==> config.mk <==
export PLATFORM = asap7
export DESIGN_NAME = pipeline_hazard_ctrl
export DESIGN_NICKNAME = d
export VERILOG_FILES = /design/src/rtl/pipeline_pkg.sv /design/src/rtl/md_cycle_counter.sv /design/src/rtl/pipeline_hazard_ctrl.sv
export SDC_FILE = /design/constraint.sdc
export NUM_CORES = 1
export LEC_CHECK = 0
export BUFFER_PORTS_ARGS = -buffer_cell BUFx2_ASAP7_75t_R
export CORE_MARGIN = 1
export CORE_UTILIZATION = 40
export CORNER = TC
export DETAILED_ROUTE_END_ITERATION = 8
export HOLD_SLACK_MARGIN = 12.0
export PLACE_DENSITY_LB_ADDON = 0.3
export SYNTH_ARGS = -nofsm -noshare
export SYNTH_HDL_FRONTEND = slang
export SYNTH_SLANG_ARGS = --single-unit
==> constraint.sdc <==
# times in ps, capacitances in fF
create_clock -name clk -period 890 [get_ports clk]
set_clock_uncertainty 5 [all_clocks]
set_input_delay 89 -clock clk [delete_from_list [all_inputs] [get_ports clk]]
set_output_delay 89 -clock clk [all_outputs]
set_load 10 [all_outputs]
==> src/rtl/pipeline_pkg.sv <==
// Shared types and constants for the pipeline hazard controller.
package pipeline_pkg;

  typedef enum logic [1:0] {
    IDLE    = 2'd0,
    MD_RUN  = 2'd1,
    MD_DONE = 2'd2
  } md_state_t;

  localparam int         MD_CYCLES_DEF = 8;
  localparam int         CNT_W         = 6;
  localparam int         STALL_CNT_W   = 16;
  localparam logic [4:0] REG_ZERO      = 5'd0;

  // True when the ID instruction reads src and src matches the EX destination.
  function automatic logic src_match(input logic uses, input logic [4:0] src,
                                     input logic [4:0] dst);
    return uses && (src == dst);
  endfunction

endpackage

==> src/rtl/md_cycle_counter.sv <==
// Loadable 6-bit down-counter timing a multi-cycle mult/div operation.
module md_cycle_counter
  import pipeline_pkg::*;
(
  input  logic             clk,
  input  logic             clrn,
  input  logic             load,
  input  logic [CNT_W-1:0] load_val,
  input  logic             dec,
  output logic             zero_next
);

  logic [CNT_W-1:0] count;

  always_ff @(posedge clk or negedge clrn) begin
    if (!clrn) begin
      count <= '0;
    end else if (load) begin
      count <= load_val;
    end else if (dec && (count != '0)) begin
      count <= count - 1'b1;
    end
  end

  // Asserted in the cycle whose decrement brings the count to zero.
  assign zero_next = dec && (count == CNT_W'(1));

endmodule

==> src/rtl/pipeline_hazard_ctrl.sv <==
// Load-use and mult/div stall control, branch flush and stall statistics.
//
// state   | meaning
// IDLE    | no mult/div active; a new one may start this cycle
// MD_RUN  | mult/div executing, pipeline held
// MD_DONE | result available, stall released for one cycle
module pipeline_hazard_ctrl
  import pipeline_pkg::*;
#(
  parameter int MD_CYCLES = MD_CYCLES_DEF
) (
  input  logic                   clk,
  input  logic                   clrn,
  input  logic [4:0]             id_rs,
  input  logic [4:0]             id_rt,
  input  logic                   id_uses_rs,
  input  logic                   id_uses_rt,
  input  logic                   id_muldiv,
  input  logic                   id_branch_taken,
  input  logic                   ex_m2reg,
  input  logic                   ex_wreg,
  input  logic [4:0]             ex_rd,
  output logic                   stall,
  output logic                   id_bubble,
  output logic                   if_flush,
  output logic                   md_busy,
  output logic                   md_done,
  output logic [STALL_CNT_W-1:0] stall_cycles
);

  localparam logic [CNT_W-1:0] MD_LOAD = CNT_W'(MD_CYCLES - 1);

  md_state_t state, state_nxt;
  logic      load_use;
  logic      md_start;
  logic      cnt_dec;
  logic      cnt_zero_next;

  assign load_use = ex_m2reg && ex_wreg && (ex_rd != REG_ZERO) &&
                    (src_match(id_uses_rs, id_rs, ex_rd) ||
                     src_match(id_uses_rt, id_rt, ex_rd));

  always_ff @(posedge clk or negedge clrn) begin
    if (!clrn) begin
      state <= IDLE;
    end else begin
      state <= state_nxt;
    end
  end

  // A load-use hazard defers the start; the ID instruction is re-examined next cycle.
  always_comb begin
    state_nxt = state;
    md_start  = 1'b0;
    case (state)
      IDLE: begin
        if (id_muldiv && !load_use) begin
          md_start  = 1'b1;
          state_nxt = MD_RUN;
        end
      end
      MD_RUN: begin
        if (cnt_zero_next) begin
          state_nxt = MD_DONE;
        end
      end
      MD_DONE: state_nxt = IDLE;
      default: state_nxt = IDLE;
    endcase
  end

  assign cnt_dec = (state == MD_RUN);

  md_cycle_counter u_md_cycle_counter (
    .clk       (clk),
    .clrn      (clrn),
    .load      (md_start),
    .load_val  (MD_LOAD),
    .dec       (cnt_dec),
    .zero_next (cnt_zero_next)
  );

  assign md_busy   = (state == MD_RUN);
  assign md_done   = (state == MD_DONE);
  assign stall     = load_use || md_busy || md_start;
  assign id_bubble = stall;
  assign if_flush  = id_branch_taken && !stall;

  always_ff @(posedge clk or negedge clrn) begin
    if (!clrn) begin
      stall_cycles <= '0;
    end else if (stall && (stall_cycles != {STALL_CNT_W{1'b1}})) begin
      stall_cycles <= stall_cycles + 1'b1;
    end
  end

endmodule

==> results of run 1 <==
## per-stage QoR
stage	setup WS [ps]	hold WS [ps]	cell area (um2)	power [uW]	utilization, %
finish	491	41.2	26.9	201	52.6
global route	483	41.9	26.9	208	52.6
detailed placement	490	61.1	26.6	189	52.0
global placement	492	59.2	26.6	188	52.0
CTS	490	41.7	26.9	202	52.6
floorplan	476	55.9	22.4	171	-
## placed cells by master, fill, tap and decap left out, drive strengths merged, types with 2 or more instances in the layout
cell type and n:
AND2 5, AND3 10, AND4 5, AO21 6
AOI21 6, AOI211 2, AOI22 2, BUF 46
DFFASRHQN 24, INV 22, NAND2 4, NOR2 12
OR2 3, OR3 6, OR4 3, OR5 4
TIEHI 24, XNOR2 19
## how the worst max path moves through the flow
| stage | slack (ps) | from | end | cells past startpoint |
|---|---|---|---|---|
| 6_report | 491 | ex_rd[2] | if_flush | 7 |
| 5_1_grt | 483 | ex_rd[4] | if_flush | 7 |
| 4_1_cts | 490 | ex_rd[2] | if_flush | 7 |
| 3_5_place_dp | 490 | ex_rd[2] | if_flush | 7 |
| 3_3_place_gp | 492 | ex_rd[2] | if_flush | 7 |
| 2_1_floorplan | 476 | ex_rd[4] | stall | 6 |
## registers in the layout (all words and copies together), names as in the netlist
| register | count |
|---|---|
| stall_cycles | 16 |
| u_md_cycle_counter.count | 6 |
| state | 2 |
## kinds of logic after synthesis
kind of cell           after synthesis  synth area share [%]
XOR/XNOR                            19                  14.5
AND/OR/NAND/NOR                     53                  23.7
AO/OA/AOI/OAI                       22                  12.6
flip-flops                          24                  42.4
other                                1                 0.204
buffers and inverters               25                  6.53
## area by class of cell
class	count	share of cell area [%]
Tie cell	24	3.90
Inverter	21	3.41
Clock buffer	3	0.813
Sequential cell	24	33.8
Multi-Input combinational cell	94	40.5
Timing Repair Buffer	43	11.7
Clock inverter	1	0.271
Tap cell	52	5.64
## cells in the mapped netlist (all sizes together)
cell	instances
OR2	3
INV	21
OA211	1
AND2	5
TIEHI	1
OA22	1
OAI21	1
OR4	3
OR5	4
AND3	10
OR3	6
AO31	1
AOI21	6
NOR2	12
AND4	5
AND5	1
OA21	1
BUF	4
AO21	6
AOI211	2
DFFASRHQN	24
XNOR2	19
NAND2	4
AO32	1
AOI22	2
## critical path, delay by kind of cell
family                 cells  cell delay [ps]
XOR/XNOR                   1               35
buffers and inverters      2               56
AND/OR/NAND/NOR            3               88
AO/OA/AOI/OAI              1               36
## routing by layer
layer | up-vias | part of all wire [%] | track usage (%)
M3 | 72 | 49 | 11.1
M4 | 36 | 5.8 | 1.36
M5 | 0 | 8.4 | 3.08
M7 | - | 0 | 0
M2 | 823 | 36 | 11.2
M1 | 586 | - | -
M6 | 0 | 0 | 0
## where the power goes
| part | switching, uW | internal (uW) |
|---|---|---|
| clock | 10.2 | 4.00 |
| combinational | 79.2 | 40.9 |
| sequential | 17.1 | 50.0 |
| total | 106 | 94.9 |
==> flow_metrics.py, run 1 <==
metrics = {
    "clock_tree": {
        "cts_tree": "built",
        "holdBufCountCts": 0,
        "clock_latency_ps": 50,
        "cts_sinks": 24,
        "cts-root-buf": "BUFx2",
        "cts-htree-levels": 1,
        "cts_resized": 0,
        "clockBufferDepth": 2,
        "cts_made_buffers": 3,
        "postCtsSetupRepairBufs": 0,
        "cts.clk_slew.worst_paths_ps": 43,
    },
    "floorplan": {
        "die_w_um": 9.32,
        "ioPinCount": 44,
        "initial_core_util_pct": 41.9,
        "die-height_um": 9.32,
        "core.rowCount": 26,
        "die_area_um2": 86.8,
        "core_area_um2": 51.2,
    },
    "worst_setup_path": {
        "worst-r2r-cell-count": 6,
        "crit_top_cell": "BUFx2",
        "reg2reg_slack_ps": 531,
        "cp_slowest_cell": "BUFx2",
        "crit_fanout": 8,
        "worstPathArrival_ps": 305,
        "max_stage_delay_ps": 38,
        "r2r_end": "stall_cycles[5]",
        "critPathRequiredTime_ps": 796,
        "r2r-start": "stall_cycles[3]",
        "worstSetupEndpointType": "primary output",
        "cp_cell_sequence": "BUFx2 -> XNOR2x2 -> AND2x2 -> AO32x1 -> NAND2x1 -> AND3x1 -> BUFx2",
        "start_kind": "input port",
        "crit_type": "in -> out",
    },
    "synth": {
        "synthCells": 144,
        "ys_types": 31,
        "avgSynthCellArea_um2": 0.149,
        "yosys.area.top_type": "DFFASRHQNx1",
        "ys_ff_latch": 24,
        "syn_area_um2": 21.4,
        "ys_seq_area_share_pct": 42.4,
        "yosysTopAreaCellShare_pct": 42.4,
        "ys_warn_count": 1,
        "yosys-top-cells-area": "DFFASRHQNx1 42%, XNOR2x2 11%, NOR2x1 4.9%",
    },
    "placed_design": {
        "dp_hpwl_um": 306,
        "dp_cells": 258,
        "io_buffers": 43,
        "gp_congestion": 0.525,
    },
    "timing": {
        "finalHoldViolations": 0,
        "fin_setup_tns_ps": 0,
        "fmax_ghz": 2.50,
        "slew_headroom_pct": 66.5,
        "period_needed_ps": 399,
        "drv_slew": 0,
        "rsz0062_at_grt": "false",
        "fin_crit_sh_pct": 44.9,
        "worst_pin_slew_ps": 107,
        "setup_viol_count_final": 0,
    },
    "detailed_routing": {
        "first_pass_iters": 2,
        "antenna_left": 0,
        "wl_m4_um": 22,
        "drt_iter0_drc": 16,
        "routed-wl-m3_um": 186,
        "wl_um": 379,
        "drt-wirelength-per-cell_um": 1.45,
        "routed_via_density": 5.79,
        "drc": 0,
        "wl_m2_um": 137,
        "via_count": 1517,
    },
    "layout": {
        "antenna-diode-count": 0,
        "multi_input_area_um2": 10.9,
        "area_delta_synth_final_pct": 25.5,
        "finish.net_count": 234,
        "layout.cells.non_filler": 262,
        "seqCellArea_um2": 9.10,
        "drive_above_1_share_pct": 36.7,
        "fillerInstances": 296,
    },
    "status": {
        "status": "finished clean",
    },
    "power_and_ir_drop": {
        "pwr_density_cell_mw_per_mm2": 7490,
        "leakage_uw": 0.0179,
        "vdd_drop_max_v": 0.00142,
    },
    "global_routing": {
        "grt_max_degree": 25,
        "grt.total_usage_pct": 5.46,
        "grt_pass1_vias": 1444,
        "grt_pass1_wl_um": 618,
        "grt_overflow": 0,
    },
    "hold_path": {
        "hold_class": "in -> async",
    },
    "run": {
        "maxCapViolations": 0,
    },
}
No activity file was read; power rests on OpenSTA's default activity.
==> inputs of run 2 (changes only) <==
==> constraint.sdc (replaced) <==
# times in ps, capacitances in fF
create_clock -name clk -period 410 [get_ports clk]
set_clock_uncertainty 5 [all_clocks]
set_input_delay 41 -clock clk [delete_from_list [all_inputs] [get_ports clk]]
set_output_delay 41 -clock clk [all_outputs]
set_load 10 [all_outputs]
==> run 2 against run 1 <==
Against the previous run:
- total power up 120%
- clock-buffer cell count unchanged
- utilization up 0.28 points
- routed wire length unchanged
- first-iteration DRC count is 38% lower
- hold slack worse by 21 ps
- sequential power rose by 120%
- via count is 0.66% lower
- final cell count rose by 0.76%
- flip-flop and latch count unchanged
- sequential share of layout area decreased by 0.18 points
- critical path type is now reg -> reg
==> flow_metrics.py, run 2 (synthesis results as in run 1) <==
metrics = {
    "floorplan": {
        "die_area_um2": 86.8,
        "core_area_um2": 51.2,
        "initial_core_util_pct": 41.9,
        "ioPinCount": 44,
        "die-height_um": 9.32,
        "core.rowCount": 26,
        "die_w_um": 9.32,
    },
    "timing": {
        "fmax_ghz": 2.86,
        "rsz0062_at_grt": "false",
        "worst_pin_slew_ps": 93.1,
        "slew_headroom_pct": 70.9,
        "period_needed_ps": 350,
        "setup_viol_count_final": 0,
        "fin_crit_sh_pct": 85.2,
        "finalHoldViolations": 0,
        "fin_setup_tns_ps": 0,
        "drv_slew": 0,
    },
    "global_routing": {
        "grt_max_degree": 22,
        "grt_overflow": 0,
        "grt_use_m4_pct": 2.11,
        "grt_pass1_vias": 1481,
        "grt_use_m3_pct": 11.9,
        "grt_pass1_wl_um": 642,
        "grt.busiest_layer": "M3",
        "grtUsagem2_pct": 11.1,
        "grt.total_usage_pct": 5.69,
    },
    "layout": {
        "drive_above_1_share_pct": 37.3,
        "final_common_cell": "BUFx2",
        "fin_area_um2": 27.0,
        "reg_top3": "stall_cycles (16), u_md_cycle_counter.count (6), state (2)",
        "finish.net_count": 237,
        "area_delta_synth_final_pct": 26.2,
        "layout.cells.non_filler": 264,
        "post-route-util_pct": 52.8,
        "largest_register": "stall_cycles",
        "antenna-diode-count": 0,
        "largest_reg_flops": 16,
        "layout_common_cells": "49 x BUFx2, 24 x DFFASRHQNx1, 24 x TIEHIx1, 21 x INVx1, 15 x XNOR2x2",
    },
    "worst_setup_path": {
        "critPathRequiredTime_ps": 440,
        "r2r-start": "stall_cycles[3]",
        "crit_fanout": 13,
        "worstSetupEndpointType": "flip-flop",
        "start_kind": "flip-flop",
        "crit_type": "reg -> reg",
        "cp_slowest_cell": "DFFASRHQNx1",
        "cp_top_family": "simple AND/OR/NAND/NOR gates",
        "cp_cell_sequence": "OR5x1 -> OR4x1 -> OA211x2 -> AO31x2 -> AND3x1 -> XNOR2x2",
        "worstPathArrival_ps": 380,
        "startpoint": "stall_cycles[3]",
        "max_stage_delay_ps": 80,
        "crit_buf_inv": 0,
    },
    "clock_tree": {
        "cts_sinks": 24,
        "cts-htree-levels": 1,
        "cts.clk_slew.worst_paths_ps": 40,
        "clockBufferDepth": 2,
        "cts-root-buf": "BUFx2",
        "cts_tree": "built",
        "cts_made_buffers": 3,
        "cts_resized": 0,
        "clock_latency_ps": 49,
    },
    "detailed_routing": {
        "via_count": 1507,
        "drc": 0,
        "first_pass_iters": 2,
        "drt-wirelength-per-cell_um": 1.44,
        "wl_um": 379,
        "antenna_left": 0,
        "drt_iter0_drc": 10,
        "routed_via_density": 5.71,
    },
    "power_and_ir_drop": {
        "leakage_uw": 0.0181,
        "power_uw": 434,
        "pwr_density_cell_mw_per_mm2": 16000,
        "vdd_drop_max_v": 0.00382,
    },
    "placed_design": {
        "dp_hpwl_um": 304,
        "io_buffers": 43,
        "place_area_um2": 26.6,
        "dp_cells": 258,
        "gp_congestion": 0.529,
    },
    "hold_path": {
        "hold_class": "in -> async",
    },
    "status": {
        "status": "finished clean",
    },
    "run": {
        "maxCapViolations": 0,
    },
}
## run 2: changes by cell type in the layout (fill, tap and decap cells not counted)
cell / change
INVx3: -1
BUFx2: +3
## run 2: layout make-up
type                    instances  area (um2)
flip-flops and latches         24        9.10
tie cells                      24        1.05
fillers                       262        24.1
repair buffers                 46        3.35
well taps                      52        1.52
clock buffers                   3       0.219
multi-input cells              94        10.9
inverters                      21       0.919
## run 2: where the power goes
group | switching [uW] | internal [uW]
clock network | 19.8 | 7.69
logic | 172 | 89.2
registers | 36.0 | 109
total | 228 | 206
## run 2: routing by layer
metal  vias up  wire length, um
M3          85              189
M5           0               29
M4          34               28
M1         591                -
M7           -                0
M6           0                0
M2         797              132
## run 2: timing repair
item / in CTS / in global routing
endpoints found under the hold margin: 24 / 0
setup endpoints to repair: 0 / 0
setup buffers: 0 / 0
hold buffers: 3 / 0
## run 2: per-stage QoR
step | setup WS (ps) | hold slack [ps]
after floorplan | 85.8 | 14.8
after global routing | 51.8 | 23.5
after detailed placement | 66.0 | 56.7
after global placement | 69.1 | 56.2
after CTS | 58.9 | 23.6
final | 60.5 | 20.1
## run 2: worst paths after layout
| path | endpoint | slack, ps | depth (start not counted) |
|---|---|---|---|
| max | stall_cycles[5] | 60 | 6 |
| min | stall_cycles[8] | 20 | 3 |
| max reg2reg | stall_cycles[5] | 60 | 6 |
| min reg2reg | stall_cycles[12] | 58 | 1 |
| max in group asynchronous | stall_cycles[12] | 314 | 4 |
| min in group clk | state[0] | 39 | 3 |
## run 2: worst reg2reg max path: stages, from the launching register on
cell         delay (ps)
DFFASRHQNx1          80
OR5x1                64
OR4x1                43
OA211x2              39
AO31x2               41
AND3x1               35
XNOR2x2              30
==> inputs of run 3 (changes only) <==
--- a/config.mk
+++ b/config.mk
@@ -6,6 +6,7 @@
 export NUM_CORES = 1
 export LEC_CHECK = 0
 export BUFFER_PORTS_ARGS = -buffer_cell BUFx2_ASAP7_75t_R
+export CORE_ASPECT_RATIO = 1.25
 export CORE_MARGIN = 1
 export CORE_UTILIZATION = 40
 export CORNER = TC
==> run 3 against run 2 <==
Against the previous run:
- sequential share of layout area shrank 0.50 points
- clock power grew 33%
- via count decreased by 1.1%
- combinational power hardly changed
- register-to-register slack hardly changed
- sequential power barely moved
- critical path type unchanged
- final cell count rose by 3.4%
- die area rose by 0.23%
- clock-buffer cell count increased by 1
- first-iteration DRC count increased by 100%
==> flow_metrics.py, run 3 (synthesis results as in run 1) <==
metrics = {
    "status": {
        "status": "finished clean",
    },
    "floorplan": {
        "core.rowCount": 30,
        "die_w_um": 8.55,
        "core_area_um2": 52.5,
        "die_area_um2": 87.0,
        "ioPinCount": 44,
        "initial_core_util_pct": 40.8,
        "die-height_um": 10.2,
    },
    "worst_setup_path": {
        "worst-r2r-cell-count": 6,
        "crit_fanout": 13,
        "worstPathArrival_ps": 379,
        "reg2reg_slack_ps": 60,
        "start_kind": "flip-flop",
        "r2r-start": "stall_cycles[0]",
        "critPathRequiredTime_ps": 440,
        "endpoint": "stall_cycles[5]",
        "worstSetupEndpointType": "flip-flop",
        "r2r_end": "stall_cycles[5]",
        "crit_type": "reg -> reg",
        "startpoint": "stall_cycles[0]",
    },
    "clock_tree": {
        "cts-root-buf": "BUFx2",
        "cts-htree-levels": 1,
        "cts_tree": "built",
        "cts.clk_slew.worst_paths_ps": 41,
        "cts_made_buffers": 3,
        "cts_sinks": 24,
        "clockBufferDepth": 2,
        "postCtsSetupRepairBufs": 0,
        "clock_latency_ps": 49,
    },
    "layout": {
        "antenna-diode-count": 0,
        "final_common_cell": "BUFx2",
        "layout_common_cells": "49 x BUFx2, 24 x DFFASRHQNx1, 24 x TIEHIx1, 21 x INVx1, 15 x XNOR2x2",
        "drive_above_1_share_pct": 37.6,
        "reg_top3": "stall_cycles (16), u_md_cycle_counter.count (6), state (2)",
        "finish.net_count": 237,
        "fin_area_um2": 27.5,
        "largest_register": "stall_cycles",
        "area_delta_synth_final_pct": 28.1,
        "largest_reg_flops": 16,
    },
    "detailed_routing": {
        "via_count": 1490,
        "drt_iter0_drc": 20,
        "drc": 0,
        "antenna_left": 0,
        "top_layer": "M5",
        "first_pass_iters": 3,
        "wl_um": 386,
        "routed-wl-m3_um": 195,
        "wl_m2_um": 130,
        "drt-wirelength-per-cell_um": 1.41,
        "wl_m4_um": 27,
        "routed_via_density": 5.46,
    },
    "global_routing": {
        "grt_pass1_wl_um": 616,
        "grt.total_usage_pct": 5.69,
        "grt_pass1_vias": 1439,
        "grt_overflow": 0,
        "grt_max_degree": 18,
    },
    "placed_design": {
        "place_area_um2": 26.8,
        "place_ws_ps": 65.7,
        "io_buffers": 43,
        "gp_congestion": 0.536,
        "dp_hpwl_um": 308,
    },
    "timing": {
        "slew_headroom_pct": 76.5,
        "rsz0062_at_grt": "false",
        "worst_pin_slew_ps": 75.3,
        "drv_slew": 0,
        "fin_setup_tns_ps": 0,
        "fmax_ghz": 2.86,
        "setup_slack_ps": 60.2,
        "setup_viol_count_final": 0,
        "period_needed_ps": 350,
        "fin_crit_sh_pct": 85.3,
        "finalHoldViolations": 0,
    },
    "run": {
        "maxCapViolations": 0,
    },
    "power_and_ir_drop": {
        "vdd_drop_max_v": 0.00305,
        "combPwrFrac_pct": 59.0,
        "internal_power_uw": 214,
        "p_clk_share_pct": 8.2,
        "sw_frac_of_total_pct": 51.8,
        "pwr_density_cell_mw_per_mm2": 16100,
        "p_sw_uw": 229,
        "leakage_uw": 0.0183,
        "pwr-share-seq_pct": 32.7,
    },
    "hold_path": {
        "hold_class": "in -> async",
    },
}
==> run 3: changes by cell type in the layout (fill, tap and decap cells not counted), sizes merged <==
cell / before / now
BUF: 49 / 50
==> run 3: worst min-delay path by stage <==
stage | slack, ps | endpoint | start
finish | 17 | stall_cycles[12] | clrn
global route | 19 | stall_cycles[12] | clrn
CTS | 18 | stall_cycles[12] | clrn
detailed placement | 58 | stall_cycles[12] | clrn
global placement | 57 | stall_cycles[8] | clrn
floorplan | 15 | stall_cycles[0] | clrn
==> run 3: worst max-delay path, stage by stage, from the launching register on <==
cell	delay, ps
DFFASRHQNx1	84
OR5x1	59
OR4x1	43
OA211x2	39
AO31x2	41
AND3x1	32
XNOR2x2	30
==> run 3: layer usage <==
layer,global-route usage [%],up-vias
M1,-,591
M2,10.1,796
M3,12.5,69
M4,1.60,34
M5,3.58,0
M6,0,0
M7,0,-
==> run 3: final cells by class <==
type / count / area, um2
clock buffer: 4 / 0.394
inverter: 21 / 0.919
timing repair buffer: 46 / 3.35
tap: 60 / 1.75
fill: 307 / 25.0
sequential: 24 / 9.10
tie: 24 / 1.05
multi-input combinational: 94 / 10.9
==> run 3: timing repair <==
action                    4_1_cts  5_1_grt
resized for setup               0        0
hold buffers                    3        0
hold endpoints to repair       24        0
==> run 3: stage by stage <==
stage | std cells | hold slack (ps) | power (uW) | util (%)
floorplan | 167 | 14.8 | 371 | -
finish | 273 | 17.5 | 443 | 52.3
global placement | 266 | 57.1 | 409 | 51.1
detailed placement | 266 | 57.5 | 410 | 51.1
CTS | 273 | 17.5 | 445 | 52.3
global route | 273 | 18.9 | 457 | 52.3
==> run 3: power groups by stage <==
stage          clock network [uW]  logic [uW]  registers (uW)
3_5_place_dp                    0         262             148
2_1_floorplan                   0         230             141
3_3_place_gp                    0         262             147
6_report                     36.5         261             145
5_1_grt                      38.5         271             148
4_1_cts                      37.0         263             145
